$ cat src/rtl/instr_encoder.sv
// rtl/instr_encoder.sv - packs instruction field bundles into 32-bit H2BP words and streams them to instruction memory
module instr_encoder #(
  parameter int ADDR_W = 16
) (
  input  logic              clk,
  input  logic              rst,
  input  logic              start,
  input  logic [ADDR_W-1:0] base_addr,
  input  logic              in_valid,
  output logic              in_ready,
  input  logic [2:0]        in_fmt,
  input  logic [4:0]        in_op,
  input  logic [4:0]        in_rd,
  input  logic [4:0]        in_rs1,
  input  logic [4:0]        in_rs2,
  input  logic [31:0]       in_imm,
  input  logic              in_last,
  output logic              mem_we,
  output logic [ADDR_W-1:0] mem_addr,
  output logic [31:0]       mem_wdata,
  input  logic              mem_ready,
  output logic              busy,
  output logic              done,
  output logic              err,
  output logic [1:0]        err_code,
  output logic [ADDR_W-1:0] word_count
);

  localparam logic [4:0] OP_LW = 5'h08;
  localparam logic [4:0] OP_SB = 5'h0B;
  localparam logic [4:0] OP_J  = 5'h0C;
  localparam logic [4:0] OP_JR = 5'h0D;

  typedef enum logic [1:0] {S_IDLE, S_RUN, S_ERR} state_t;

  state_t            state, state_nxt;
  logic [ADDR_W-1:0] ptr;
  logic              last_pending;
  logic [31:0]       enc_word;
  logic              bad_op, bad_rng, legal;
  logic [1:0]        code;
  logic              fit12, fit16, fit22, fit27, is_mem_op;
  logic              accept, wr_fire;

  // A value fits an n-bit signed field when every bit above n-1 copies the sign bit.
  assign fit12     = (in_imm[31:11] == {21{in_imm[11]}});
  assign fit16     = (in_imm[31:15] == {17{in_imm[15]}});
  assign fit22     = (in_imm[31:21] == {11{in_imm[21]}});
  assign fit27     = (in_imm[31:26] == {6{in_imm[26]}});
  assign is_mem_op = (in_op >= OP_LW) && (in_op <= OP_SB);

  always_comb begin
    enc_word = '0;
    bad_op   = 1'b0;
    bad_rng  = 1'b0;
    case (in_fmt)
      3'd0: begin
        enc_word = {1'b0, in_op[2:0], 1'b0, in_rd, in_rs1, in_rs2, in_imm[11:0]};
        bad_rng  = !fit12;
      end
      3'd1, 3'd2: begin
        enc_word = {1'b0, in_op[2:0], 1'b1, in_rd, in_rs1, in_imm[15:0], in_fmt[1]};
        bad_rng  = !fit16;
      end
      3'd3: begin
        enc_word = {in_op, in_rd, in_rs1, in_imm[15:0], 1'b0};
        bad_op   = !is_mem_op;
        bad_rng  = !fit16;
      end
      3'd4: begin
        enc_word = {in_op, in_imm[26:0]};
        bad_op   = (in_op != OP_J);
        bad_rng  = !fit27;
      end
      3'd5: begin
        enc_word = {in_op, in_rs1, in_imm[21:0]};
        bad_op   = (in_op != OP_JR);
        bad_rng  = !fit22;
      end
      3'd6: begin
        enc_word = {in_op, in_rd, in_rs1, in_imm[15:0], 1'b0};
        bad_op   = !in_op[4] || (in_op[2:0] == 3'b111) || is_mem_op ||
                   (in_op == OP_J) || (in_op == OP_JR);
        bad_rng  = !fit16;
      end
      default: bad_op = 1'b1;
    endcase
  end

  assign legal    = !(bad_op || bad_rng);
  assign code     = bad_op ? 2'd2 : (bad_rng ? 2'd1 : 2'd0);
  assign in_ready = (state == S_RUN) && (!mem_we || mem_ready) && !last_pending;
  assign accept   = in_valid && in_ready;
  assign wr_fire  = mem_we && mem_ready;
  assign busy     = (state != S_IDLE);

  always_comb begin
    state_nxt = state;
    case (state)
      S_IDLE: if (start) state_nxt = S_RUN;
      S_RUN: begin
        if (accept && !legal)           state_nxt = S_ERR;
        else if (wr_fire && last_pending) state_nxt = S_IDLE;
      end
      S_ERR: if (start) state_nxt = S_RUN;
      default: state_nxt = S_IDLE;
    endcase
  end

  always_ff @(posedge clk) begin
    if (rst) begin
      state        <= S_IDLE;
      mem_we       <= 1'b0;
      mem_addr     <= '0;
      mem_wdata    <= '0;
      ptr          <= '0;
      word_count   <= '0;
      last_pending <= 1'b0;
      done         <= 1'b0;
      err          <= 1'b0;
      err_code     <= 2'd0;
    end else begin
      state <= state_nxt;
      done  <= (state == S_RUN) && wr_fire && last_pending;
      if (start && (state != S_RUN)) begin
        ptr          <= base_addr;
        word_count   <= '0;
        err          <= 1'b0;
        err_code     <= 2'd0;
        mem_we       <= 1'b0;
        last_pending <= 1'b0;
      end else begin
        if (wr_fire) begin
          ptr        <= ptr + 1'b1;
          word_count <= word_count + 1'b1;
        end
        // The new word goes to the slot after the one being retired this cycle.
        if (accept && legal) begin
          mem_we    <= 1'b1;
          mem_addr  <= wr_fire ? ptr + 1'b1 : ptr;
          mem_wdata <= enc_word;
        end else if (wr_fire) begin
          mem_we <= 1'b0;
        end
        if (accept && legal && in_last) last_pending <= 1'b1;
        else if (wr_fire)               last_pending <= 1'b0;
        if (accept && !legal) begin
          err      <= 1'b1;
          err_code <= code;
        end
      end
    end
  end

endmodule

$ cat config.mk
export PLATFORM = asap7
export DESIGN_NAME = instr_encoder
export DESIGN_NICKNAME = d
export VERILOG_FILES = /design/src/rtl/instr_encoder.sv
export SDC_FILE = /design/constraint.sdc
export NUM_CORES = 1
export LEC_CHECK = 0
export BUFFER_PORTS_ARGS = -buffer_cell BUFx2_ASAP7_75t_R
export CORE_ASPECT_RATIO = 1.25
export CORE_MARGIN = 1.2
export CORE_UTILIZATION = 54
export CORNER = BC
export CTS_CLUSTER_SIZE = 8
export DETAILED_ROUTE_END_ITERATION = 7
export GPL_TIMING_DRIVEN = 0
export HOLD_SLACK_MARGIN = 15.0
export MAX_ROUTING_LAYER = M5
export PLACE_DENSITY_LB_ADDON = 0.08
export SKIP_LAST_GASP = 1
export SLEW_MARGIN = 10
export SYNTH_ARGS = -nofsm -noshare
export SYNTH_HDL_FRONTEND = slang
export SYNTH_SLANG_ARGS = --single-unit
export TNS_END_PERCENT = 50
$ cat constraint.sdc
# times in ps, capacitances in fF
create_clock -name clk -period 290 [get_ports clk]
set_input_delay 43.5 -clock clk [delete_from_list [all_inputs] [get_ports clk]]
set_output_delay 43.5 -clock clk [all_outputs]
set_load 1 [all_outputs]
; ---- Yosys cells after proc, flatten, opt, wreduce, memory -nomap -nowiden
; Index checks and enable logic that the tools add are counted.
[classes]
n_reduce_logical = 40
muxes = 14
order_cmp = 2
n_bitwise = 1
eq_ne = 20
addsub = 2
[op_table]
columns = operator, count
row1 = case mux 32 bit (5 select lines), 1
row2 = "adder 16 x 1 -> 16 bit, second input constant", 2
row3 = 2-to-1 mux 16 bit, 2
row4 = equality test 20 bit, 1
row5 = equality test 16 bit, 1
row6 = "equality test 3 bit, second input constant", 4
row7 = logical AND 1 bit, 12
row8 = equality test 10 bit, 1
row9 = "equality test 5 x 4 -> 1 bit, second input constant", 2
row10 = "!= test 5 x 4 -> 1 bit, second input constant", 2
row11 = zero test 1 bit, 9
row12 = 2-to-1 mux 2 bit, 4
row13 = OR reduction 2 bit, 4
row14 = "equality test 3 x 2 -> 1 bit, second input constant", 2
row15 = logical OR 1 bit, 6
row16 = nonzero test 2 bit, 3
row17 = equality test 5 bit, 1
row18 = "greater-or-equal comparator 5 x 4 -> 1 bit, second input constant", 1
row19 = "less-or-equal comparator 5 x 4 -> 1 bit, second input constant", 1
row20 = case mux 1 bit (5 select lines), 1
row21 = 2-to-1 mux 1 bit, 4
row22 = "!= test 2 x 1 -> 1 bit, second input constant", 2
row23 = case mux 1 bit (4 select lines), 1
row24 = case mux 2 bit (2 select lines), 1
row25 = 10 further kinds, 11
[totals]
reg_bits = 88
wordCells = 89
output_inout_bits = 71

; ---- Longest topological paths before layout
; Gate-level depths: netlist (run 1).
[logic_depth]
ltp_word = 11
mapped_depth = 10

; ---- Worst setup path before layout (run 1)
; No wires, ideal clock.
[synth_path]
path_type = flip-flop to flip-flop
start = register ptr[1]
end = register mem_addr[12]
n_path_buf = 1
arrival_time_ps = 249.9
setup_slack_ps = 25.0
setup_time_ps = 15.2
required_time_ps = 274.8
stages_incl_launch_ff = 9
cell_sequence = DFFHQNx1 OR4x1 OR5x1 BUFx2 OR5x1 OR3x1 XOR2x2 AND3x1 AO21x1
[synth_via]
elab_chain_len = 2
[synth_rtl]
columns = element, line
row1 = "start, declared", 37  ; logic [ADDR_W-1:0] ptr;
row2 = "start signal, assigned", 126  ; ptr <= base_addr;
row3 = "start signal, assigned", 134  ; ptr <= ptr + 1'b1;
row4 = adder 16 x 1 -> 16 bit, 140  ; mem_addr <= wr_fire ? ptr + 1'b1 : ptr;
row5 = 2-to-1 mux 16 bit, -
row6 = "end signal, assigned", 140
row7 = "end, declared", 19  ; output logic [ADDR_W-1:0] mem_addr,
; Every way passes these cells.
; A chain may end at the register's enable or synchronous reset.

; ---- Worst setup path after layout (run 1)
; Ends and elaborated chain as after synthesis.

==> results of run 1 <==
cell families after synthesis:
family / synth area share, %
and+or+nand+nor: 30.2
xor gates and xnor gates: 3.81
buffers and inverters: 8.71
DFF: 35.7
AOI/OAI and AO/OA: 21.6
layout by cell type (no fill, tap or decap), drive strengths merged, types with 16 or more instances in the layout:
cell    Yosys  final
OA211      16     16
OR3        26     26
OAI21      17     17
AND3       59     59
NOR2       42     42
AND2       28     28
DFFHQN     88     88
BUF        35    195
NAND2      26     26
AO21       54     54
AO22       22     22
INV        84     85
OR2        29     29
registers in the layout (all words and copies together), names as in the netlist:
signal and count:
mem_addr 16, last_pending 1, state 2, ptr 16, word_count 16, mem_wdata 32
err 1, mem_we 1, done 1, err_code 2
per-stage QoR:
step                      setup TNS (ps)  util (%)  power [uW]
after floorplan                        0         -         620
after global placement                 0      65.4         669
after detailed placement           -3.58      65.4         671
after CTS                              0      67.0         963
after global routing                   0      67.0         983
final                                  0      67.0         960
final timing paths:
check	from	end	slack, ps	cells after the start
max	ptr[1]	mem_addr[12]	13	8
min	rst	mem_addr[2]	18	3
max reg2reg	ptr[1]	mem_addr[12]	13	8
min reg2reg	err	err	41	1
cell usage after synthesis, drive strengths merged:
| cell | n | area [um2] |
|---|---|---|
| AND4 | 9 | 0.919 |
| AO21 | 54 | 4.72 |
| DFFHQN | 88 | 25.7 |
| NAND2 | 26 | 2.27 |
| OR3 | 26 | 2.29 |
| AO221 | 1 | 0.146 |
| AND2 | 28 | 2.51 |
| OR4 | 9 | 0.919 |
| OR5 | 8 | 0.933 |
| AND5 | 2 | 0.233 |
| OA21 | 12 | 1.22 |
| AO22 | 22 | 2.89 |
| NOR2 | 42 | 3.67 |
| OA22 | 1 | 0.146 |
| OR2 | 29 | 2.54 |
| NOR3 | 1 | 0.160 |
| AOI211 | 2 | 0.350 |
| AO32 | 13 | 1.52 |
| AOI21 | 4 | 0.467 |
| XOR2 | 5 | 0.802 |
| XNOR2 | 12 | 1.94 |
| OA31 | 1 | 0.219 |
| OA211 | 16 | 1.87 |
| OAI21 | 17 | 1.98 |
| AND3 | 59 | 5.16 |
| NAND3 | 1 | 0.160 |
| BUF | 35 | 2.60 |
| INV | 84 | 3.67 |
timing repair:
item / CTS / global route
hold buffers: 2 / 0
setup buffers: 0 / 0
setup endpoints to repair: 0 / 0
endpoints found under the hold margin: 2 / 0
report_power, final:
| part | internal (uW) | switching (uW) | total, uW |
|---|---|---|---|
| Sequential | 470 | 8.96 | 479 |
| Combinational | 87.2 | 87.8 | 175 |
| Clock | 151 | 155 | 306 |
| Total | 708 | 252 | 960 |
worst max-delay path, stage by stage, from the launching register on:
cell and delay [ps]:
DFFHQNx1_ASAP7_75t_R 47, OR4x1_ASAP7_75t_R 35, OR5x1_ASAP7_75t_R 35, BUFx2_ASAP7_75t_R 22, OR5x1_ASAP7_75t_R 43, OR3x1_ASAP7_75t_R 28, XOR2x2_ASAP7_75t_R 28, AND3x1_ASAP7_75t_R 18
AO21x1_ASAP7_75t_R 12
routing by layer:
metal	wire length (um)	up-vias	share of wire, %	track usage, %
M7	0	-	0	-
M6	0	0	0	-
M5	81	0	4.8	3.90
M4	140	81	8.4	2.77
M3	820	388	49	21.6
M2	633	3074	38	22.4
M1	-	2382	-	-
layout make-up:
class / instances / share of cell area [%]
repair buffers: 146 / 12.2
flip-flops and latches: 88 / 29.4
clock buffers: 14 / 2.04
clock inverters: 1 / 0.0836
multi-input cells: 400 / 45.9
plain buffers: 35 / 2.98
inverters: 84 / 4.21
well taps: 94 / 3.14
==> load_flow_metrics.sql, run 1 <==
INSERT INTO impl_metrics (metric_group, metric, value, unit) VALUES
('routing', 'ant_nets', '0', ''),
('timing', 'transition_time_at_the_pin_with_the_least_slew_margin', '58.9', 'ps'),
('finish', 'fin_nets', '841', ''),
('routing', 'wirelength', '1680', 'um'),
('die', 'die_w', '12.7', 'um'),
('synth', 'synth_seq_area_share', '35.7', '%'),
('synth', 'post_synth_inst_count', '607', ''),
('synth', 'mappedNetlistNets', '684', ''),
('routing', 'drt_pre_antenna_iters', '2', ''),
('global_routing', 'grt_first_pass_wirelength', '2650', 'um'),
('place', 'gp_congestion', '0.617', ''),
('place', 'detailedPlacementHpwl', '1360', 'um'),
('clocking', 'clock_tree.htree_level_count', '3', ''),
('timing', 'fmaxAchievable', '3.61', 'GHz'),
('die', 'top_level_ports', '148', ''),
('finish', 'area_growth_from_synthesis_to_layout', '21.2', '%'),
('worst_setup_path', 'crit_path_end_kind', 'register', ''),
('synth', 'ys.warnings.count', '1', ''),
('clocking', 'clk_path_buf_depth', '2', ''),
('finish', 'finish.cell_count_without_fillers', '862', ''),
('worst_setup_path', 'worst_setup_path_class', 'register to register', ''),
('clocking', 'clk_pin_slew_worst_paths', '22', 'ps'),
('finish', 'sequential_cell_area', '25.7', 'um2'),
('clocking', 'cts_tree', 'done', ''),
('global_routing', 'groute.usage.overall', '13.6', '%'),
('routing', 'routed-via-count', '5925', ''),
('timing', 'period_share', '95.6', '%'),
('timing', 'setup_viol_count_final', '0', ''),
('clocking', 'clkLatencyLatePin', '48', 'ps'),
('finish', 'final_cell_area', '87.2', 'um2'),
('timing', 'final-hold-violation-count', '0', ''),
('routing', 'first_iter_violations', '120', ''),
('routing', 'detail_route.vias_per_cell', '6.87', ''),
('synth', 'synth.distinct_cells', '32', ''),
('timing', 'rsz0062_at_grt', 'no', ''),
('finish', 'diodes', '0', ''),
('run_status', 'run_status', 'complete, no violations', ''),
('job', 'cap_violations', '0', ''),
('worst_setup_path', 'cp.arrival', '317', 'ps'),
('timing', 'period_needed', '277', 'ps'),
('global_routing', 'first_global_vias', '5743', ''),
('die', 'fp.dieArea', '195', 'um2'),
('place', 'numPlacedInstances', '845', ''),
('synth', 'synth_area_per_cell', '0.119', 'um2'),
('timing', 'hold_slack', '17.7', 'ps'),
('global_routing', 'global_route.overflow_total', '0', ''),
('timing', 'fin_worst_skew', '2.96', 'ps'),
('place', 'pre_cts_ws', '-1.06', 'ps'),
('power', 'powerDensity', '11000', 'mW/mm2'),
('timing', 'report.final.slew_viol_count', '0', ''),
('clocking', 'post_cts.resized_instances', '0', ''),
('routing', 'wl_per_cell', '1.94', 'um'),
('worst_setup_path', 'setup.worst_path.start_class', 'register', ''),
('finish', 'drive_above_1_share', '39.1', '%'),
('die', 'core.rowCount', '47', ''),
('place', 'placed_area', '85.2', 'um2'),
('min_path', 'hold_path_class', 'primary input to register', ''),
('power', 'ir_drop', '0.00513', 'V'),
('clocking', 'cts-buffers-inserted', '9', ''),
('worst_setup_path', 'worst_ep_required_time', '330', 'ps'),
('power', 'power_leakage', '0.0553', 'uW'),
('die', 'placeableCoreArea', '130', 'um2'),
('place', 'buffers_added_on_ports', '144', ''),
('finish', 'nFillCells', '772', ''),
('die', 'fp.dieH', '15.3', 'um'),
('clocking', 'clock_sinks', '88', ''),
('synth', 'register_bit_total_from_synthesis', '88', ''),
('synth', 'syn-cell-area', '72.0', 'um2'),
('routing', 'drc', '0', ''),
('die', 'initial_core_util', '55.3', '%'),
('timing', 'setup_slack', '12.7', 'ps'),
('clocking', 'clock-root-buffer', 'BUFx4_ASAP7_75t_R', ''),
('worst_setup_path', 'worstPathMaxFanout', '6', ''),
('global_routing', 'maximum_number_of_pins_on_one_net_before_global_route_repair', '14', ''),
('timing', 'worst_slew_margin_rel', '81.6', '%'),
('finish', 'multi_input_comb_area', '40.0', 'um2');
No activity file was read; power rests on OpenSTA's default activity.
==> inputs of run 2 (changes only) <==
--- a/config.mk
+++ b/config.mk
@@ -15,7 +15,7 @@
 export GPL_TIMING_DRIVEN = 0
 export HOLD_SLACK_MARGIN = 15.0
 export MAX_ROUTING_LAYER = M5
-export PLACE_DENSITY_LB_ADDON = 0.08
+export PLACE_DENSITY = 0.82
 export SKIP_LAST_GASP = 1
 export SLEW_MARGIN = 10
 export SYNTH_ARGS = -nofsm -noshare
==> run 2 against run 1 <==
Worst setup slack improved by 2.2 ps. Sequential power about the same. Die area did not move. First-iteration DRC count increased by 13%. Clock-buffer cell count stayed put. Final cell count unchanged. Global-route usage rose by 0.31 points. Combinational power hardly changed. Largest power group unchanged.
==> load_flow_metrics.sql, run 2 (synthesized netlist as in run 1, its figures left out) <==
INSERT INTO impl_metrics (metric_group, metric, value, unit) VALUES
('global_routing', 'm4_track_demand_over_resource', '2.79', '%'),
('clocking', 'post_cts.resized_instances', '0', ''),
('routing', 'wirelength', '1710', 'um'),
('clocking', 'clk_path_buf_depth', '2', ''),
('place', 'gp_congestion', '0.605', ''),
('die', 'core.rowCount', '47', ''),
('finish', 'layout.cells.most_common_list', 'BUFx2_ASAP7_75t_R (180), DFFHQNx1_ASAP7_75t_R (88), INVx1_ASAP7_75t_R (84), AND3x1_ASAP7_75t_R (59), AO21x1_ASAP7_75t_R (54)', ''),
('routing', 'wl_per_cell', '1.98', 'um'),
('clocking', 'cts_tree', 'done', ''),
('global_routing', 'grt_first_pass_wirelength', '2700', 'um'),
('timing', 'fin_worst_skew', '2.76', 'ps'),
('routing', 'first_iter_violations', '136', ''),
('clocking', 'cts-buffers-inserted', '9', ''),
('global_routing', 'global_route.overflow_total', '0', ''),
('die', 'initial_core_util', '55.3', '%'),
('power', 'p_comb_share', '18.1', '%'),
('finish', 'largest_reg_flops', '32', ''),
('worst_setup_path', 'startpoint', 'ptr[1]', ''),
('finish', 'area_growth_from_synthesis_to_layout', '21.3', '%'),
('min_path', 'hold_start', 'base_addr[5]', ''),
('power', 'seq_power_share', '49.4', '%'),
('die', 'die_w', '12.7', 'um'),
('worst_setup_path', 'timing.critical_path.slowest_stage_cell', 'DFFHQNx1_ASAP7_75t_R', ''),
('job', 'cap_violations', '0', ''),
('die', 'top_level_ports', '148', ''),
('worst_setup_path', 'cp.arrival', '316', 'ps'),
('global_routing', 'grt_util_m3', '22.5', '%'),
('timing', 'final-hold-violation-count', '0', ''),
('power', 'ir_drop', '0.00545', 'V'),
('global_routing', 'maximum_number_of_pins_on_one_net_before_global_route_repair', '14', ''),
('power', 'total_power', '970', 'uW'),
('finish', 'nFillCells', '748', ''),
('finish', 'drive_above_1_share', '39.1', '%'),
('worst_setup_path', 'worstPathMaxFanout', '6', ''),
('worst_setup_path', 'worst_r2r_startpoint', 'ptr[1]', ''),
('clocking', 'clock-root-buffer', 'BUFx4_ASAP7_75t_R', ''),
('timing', 'fmaxAchievable', '3.64', 'GHz'),
('die', 'fp.dieH', '15.3', 'um'),
('global_routing', 'first_global_vias', '5792', ''),
('power', 'powerDensity', '11100', 'mW/mm2'),
('routing', 'detail_route.vias_per_cell', '6.78', ''),
('timing', 'setup_slack', '14.9', 'ps'),
('place', 'buffers_added_on_ports', '144', ''),
('timing', 'worst_slew_margin_rel', '81.3', '%'),
('routing', 'ant_nets', '0', ''),
('worst_setup_path', 'worst_path_largest_cell_delay', '46', 'ps'),
('routing', 'routed-via-count', '5846', ''),
('timing', 'period_share', '94.9', '%'),
('clocking', 'clkLatencyLatePin', '48', 'ps'),
('place', 'pre_cts_ws', '-0.0513', 'ps'),
('timing', 'transition_time_at_the_pin_with_the_least_slew_margin', '59.7', 'ps'),
('power', 'switching_power', '250', 'uW'),
('worst_setup_path', 'cpMostUsedCell', 'OR5x1_ASAP7_75t_R', ''),
('worst_setup_path', 'worst_ep_required_time', '331', 'ps'),
('routing', 'drt_pre_antenna_iters', '4', ''),
('worst_setup_path', 'worstPathCellList', 'OR4x1 > OR5x1 > BUFx2 > OR5x1 > OR3x1 > XOR2x2 > AND3x1 > AO21x1', ''),
('worst_setup_path', 'crit_path_end_kind', 'register', ''),
('finish', 'post-route-util', '67.0', '%'),
('finish', 'layout.cells.most_common', 'BUFx2_ASAP7_75t_R', ''),
('timing', 'report.final.slew_viol_count', '0', ''),
('clocking', 'clk_pin_slew_worst_paths', '19', 'ps'),
('finish', 'max_flop_register', 'mem_wdata', ''),
('power', 'switching_share', '25.8', '%'),
('clocking', 'clock_tree.htree_level_count', '3', ''),
('clocking', 'clock_sinks', '88', ''),
('finish', 'fin_nets', '841', ''),
('finish', 'final_cell_area', '87.3', 'um2'),
('power', 'power_leakage', '0.0554', 'uW'),
('global_routing', 'grt.busiest_layer', 'M3', ''),
('place', 'placed_area', '85.2', 'um2'),
('min_path', 'hold_path_class', 'primary input to register', ''),
('power', 'power.clock.fraction', '32.5', '%'),
('timing', 'rsz0062_at_grt', 'no', ''),
('worst_setup_path', 'worst_setup_path_class', 'register to register', ''),
('finish', 'diodes', '0', ''),
('power', 'p_int', '720', 'uW'),
('global_routing', 'groute.usage.overall', '13.9', '%'),
('die', 'fp.dieArea', '195', 'um2'),
('run_status', 'run_status', 'complete, no violations', ''),
('die', 'placeableCoreArea', '130', 'um2'),
('worst_setup_path', 'setup.worst_path.start_class', 'register', ''),
('timing', 'setup_viol_count_final', '0', ''),
('routing', 'drc', '0', ''),
('timing', 'period_needed', '275', 'ps'),
('place', 'detailedPlacementHpwl', '1380', 'um'),
('global_routing', 'gr-usage-m2', '22.2', '%');
run 2: changes by cell type in the layout (fill, tap and decap cells not counted):
cell,before,now
BUFx2_ASAP7_75t_R,179,180
BUFx12_ASAP7_75t_R,0,1
BUFx4f_ASAP7_75t_R,3,1
run 2: final timing paths:
| kind | endpoint | slack, ps | cells after the start |
|---|---|---|---|
| worst max-delay path | mem_addr[12] | 15 | 8 |
| worst min-delay path | ptr[5] | 19 | 3 |
| worst max register to register | mem_addr[12] | 15 | 8 |
| worst min register to register | err | 41 | 1 |
run 2: cell type report:
cell class,instances,area [um2],area share [%]
clock inverters,1,0.0729,0.0835
flip-flops and latches,88,25.7,29.4
well taps,94,2.74,3.14
inverters,84,3.67,4.21
plain buffers,35,2.60,2.97
repair buffers,146,10.6,12.2
clock buffers,14,1.85,2.12
multi-input cells,400,40.0,45.9
run 2: power by group through the flow:
stage	sequential (uW)	combinational [uW]	clock [uW]
6_report	480	176	315
3_3_place_gp	497	172	0
4_1_cts	480	175	318
2_1_floorplan	496	124	0
5_1_grt	480	183	330
3_5_place_dp	497	174	0
run 2: through the flow:
stage	std cells	TNS [ps]	hold WS, ps
global route	862	0	16.1
floorplan	607	0	39.2
global placement	845	0	40.8
CTS	861	0	15.2
detailed placement	845	-0.0513	40.9
finish	862	0	18.7
run 2: routing by layer:
metal / routed length (um) / up-vias
M6: 0 / 0
M4: 153 / 79
M7: 0 / -
M1: - / 2382
M3: 858 / 360
M2: 615 / 3025
M5: 84 / 0
run 2: critical path: cells and delay by family, from the launching register on:
kind	cells	cell delay (ps)
buffers and inverters	1	21
xor gates and xnor gates	1	28
and+or+nand+nor	5	159
AOI/OAI and AO/OA	1	12
DFF	1	46
run 2: timing repair:
item / in CTS / in global routing
endpoints found under the hold margin: 1 / 1
hold buffers: 1 / 1
endpoints found under the setup margin: 0 / 0
setup buffers: 0 / 0
==> inputs of run 3 (changes only) <==
==> constraint.sdc (replaced) <==
# times in ps, capacitances in fF
create_clock -name clk -period 280 [get_ports clk]
set_input_delay 42 -clock clk [delete_from_list [all_inputs] [get_ports clk]]
set_output_delay 42 -clock clk [all_outputs]
set_load 1 [all_outputs]
==> run 3 against run 2 <==
Clock-buffer cell count is the same. Register-to-register slack worse by 8 ps. Clock skew grew 0.096 ps. Critical path type unchanged. Sequential share of layout area fell by 0.054 points.
==> load_flow_metrics.sql, run 3 (synthesized netlist as in run 1, its figures left out) <==
INSERT INTO impl_metrics (metric_group, metric, value, unit) VALUES
('routing', 'routed-via-count', '5912', ''),
('routing', 'drc', '0', ''),
('worst_setup_path', 'worst_ep_required_time', '327', 'ps'),
('timing', 'fmaxAchievable', '3.66', 'GHz'),
('die', 'die_w', '12.7', 'um'),
('routing', 'drt_pre_antenna_iters', '4', ''),
('timing', 'period_needed', '274', 'ps'),
('timing', 'transition_time_at_the_pin_with_the_least_slew_margin', '59.8', 'ps'),
('worst_setup_path', 'regToRegEndpoint', 'word_count[15]', ''),
('clocking', 'clock-root-buffer', 'BUFx4_ASAP7_75t_R', ''),
('global_routing', 'grt_first_pass_wirelength', '2700', 'um'),
('clocking', 'cts_tree', 'done', ''),
('finish', 'largest_reg_flops', '32', ''),
('power', 'ir_drop', '0.00565', 'V'),
('worst_setup_path', 'crit_path_end_kind', 'register', ''),
('min_path', 'hold_path_class', 'primary input to register', ''),
('worst_setup_path', 'cp.arrival', '320', 'ps'),
('clocking', 'cts-buffers-inserted', '9', ''),
('finish', 'area_growth_from_synthesis_to_layout', '21.5', '%'),
('global_routing', 'maximum_number_of_pins_on_one_net_before_global_route_repair', '14', ''),
('power', 'powerDensity', '11500', 'mW/mm2'),
('finish', 'diodes', '0', ''),
('die', 'initial_core_util', '55.3', '%'),
('min_path', 'timing.hold.worst_endpoint', 'ptr[10]', ''),
('worst_setup_path', 'worst_setup_path_class', 'register to register', ''),
('finish', 'nFillCells', '745', ''),
('timing', 'rsz0062_at_grt', 'yes', ''),
('place', 'gp_congestion', '0.605', ''),
('place', 'numPlacedInstances', '845', ''),
('routing', 'detail_route.vias_per_cell', '6.84', ''),
('clocking', 'clk_path_buf_depth', '2', ''),
('min_path', 'hold-path-cell-count', '3', ''),
('clocking', 'clk_pin_slew_worst_paths', '19', 'ps'),
('worst_setup_path', 'worst_r2r_setup_slack', '6', 'ps'),
('routing', 'wirelength', '1720', 'um'),
('clocking', 'clkLatencyLatePin', '48', 'ps'),
('routing', 'wl_per_cell', '1.99', 'um'),
('routing', 'ant_nets', '0', ''),
('finish', 'fin_nets', '843', ''),
('global_routing', 'groute.usage.overall', '13.9', '%'),
('global_routing', 'global_route.overflow_total', '0', ''),
('die', 'fp.dieArea', '195', 'um2'),
('place', 'buffers_added_on_ports', '144', ''),
('run_status', 'run_status', 'complete, no violations', ''),
('timing', 'setup_slack', '6.48', 'ps'),
('die', 'fp.dieH', '15.3', 'um'),
('place', 'pre_cts_ws', '-8.55', 'ps'),
('place', 'detailedPlacementHpwl', '1380', 'um'),
('timing', 'period_share', '97.7', '%'),
('job', 'cap_violations', '0', ''),
('worst_setup_path', 'setup.worst_path.start_class', 'register', ''),
('power', 'total_power', '1010', 'uW'),
('timing', 'setup_viol_count_final', '0', ''),
('finish', 'layout.cells.most_common', 'BUFx2_ASAP7_75t_R', ''),
('clocking', 'clock_tree.htree_level_count', '3', ''),
('finish', 'finish.cell_count_without_fillers', '864', ''),
('timing', 'final-hold-violation-count', '0', ''),
('worst_setup_path', 'worst_r2r_startpoint', 'word_count[1]', ''),
('worst_setup_path', 'worstPathMaxFanout', '6', ''),
('timing', 'report.final.slew_viol_count', '0', ''),
('die', 'core.rowCount', '47', ''),
('worst_setup_path', 'r2r_cell_count', '7', ''),
('die', 'top_level_ports', '148', ''),
('timing', 'fin_worst_skew', '2.85', 'ps'),
('clocking', 'clock_sinks', '88', ''),
('die', 'placeableCoreArea', '130', 'um2'),
('timing', 'worst_slew_margin_rel', '81.3', '%'),
('routing', 'first_iter_violations', '123', ''),
('finish', 'max_flop_register', 'mem_wdata', ''),
('global_routing', 'first_global_vias', '5792', ''),
('finish', 'drive_above_1_share', '39.2', '%'),
('power', 'power_leakage', '0.0555', 'uW'),
('finish', 'layout.cells.most_common_list', 'BUFx2_ASAP7_75t_R (181), DFFHQNx1_ASAP7_75t_R (88), INVx1_ASAP7_75t_R (84), AND3x1_ASAP7_75t_R (59), AO21x1_ASAP7_75t_R (54)', ''),
('min_path', 'hold_start', 'base_addr[10]', '');
-- run 3: cell types whose count changed in the layout (fill, tap and decap cells not counted), sizes merged --
| cell | previous run | this run |
|---|---|---|
| BUF | 195 | 197 |
-- run 3: repair_timing --
action | in CTS | in global routing
setup buffers | 0 | 1
hold buffers | 2 | 1
hold endpoints to repair | 2 | 1
endpoints found under the setup margin | 0 | 2
resized for setup | 0 | 0
-- run 3: cell type report --
type / instances / area, um2 / share of cell area (%)
plain buffers: 35 / 2.60 / 2.97
clock buffers: 14 / 1.85 / 2.12
clock inverters: 1 / 0.0729 / 0.0834
inverters: 84 / 3.67 / 4.20
multi-input cells: 400 / 40.0 / 45.8
flip-flops and latches: 88 / 25.7 / 29.3
well taps: 94 / 2.74 / 3.13
repair buffers: 148 / 10.8 / 12.4
-- run 3: worst max-delay path, cell delays in order (launching register included) --
cell	delay, ps
DFFHQNx1_ASAP7_75t_R	48
OR4x1_ASAP7_75t_R	32
OR5x1_ASAP7_75t_R	45
OR4x1_ASAP7_75t_R	38
OR3x2_ASAP7_75t_R	34
OR5x1_ASAP7_75t_R	41
XNOR2x1_ASAP7_75t_R	19
AND2x4_ASAP7_75t_R	14
-- run 3: stage by stage --
| step | instance area (um2) | util (%) | hold WS, ps | setup TNS (ps) |
|---|---|---|---|---|
| 2_1_floorplan | 72.0 | - | 39.2 | 0 |
| 3_3_place_gp | 85.2 | 65.4 | 40.8 | -107 |
| 3_5_place_dp | 85.2 | 65.4 | 40.9 | -141 |
| 4_1_cts | 87.3 | 67.0 | 15.7 | 0 |
| 5_1_grt | 87.4 | 67.2 | 15.2 | -0.195 |
| 6_report | 87.4 | 67.2 | 17.3 | 0 |
-- run 3: worst max path at each step --
stage	startpoint	end	slack (ps)	cells after the start
floorplan	ptr[1]	mem_addr[12]	15	8
global placement	in_imm[27]	mem_addr[13]	-7	10
detailed placement	in_imm[27]	mem_addr[13]	-9	10
CTS	ptr[1]	mem_addr[12]	6	8
global route	word_count[1]	word_count[15]	-0.2	7
finish	word_count[1]	word_count[15]	6	7
-- run 3: routing by layer --
layer	part of all wire, %	vias up	global-route usage (%)	wire length, um
M1	-	2386	-	-
M7	0	-	-	0
M2	36	3056	22.2	617
M4	8.9	84	2.79	153
M3	50	386	22.5	855
M5	5.2	0	4.39	90
M6	0	0	-	0
-- run 3: power by group --
| group | total [uW] | switching (uW) | internal, uW |
|---|---|---|---|
| Combinational | 183 | 91.7 | 91.0 |
| Clock | 326 | 159 | 168 |
| Sequential | 497 | 9.22 | 487 |
| Total | 1010 | 260 | 746 |
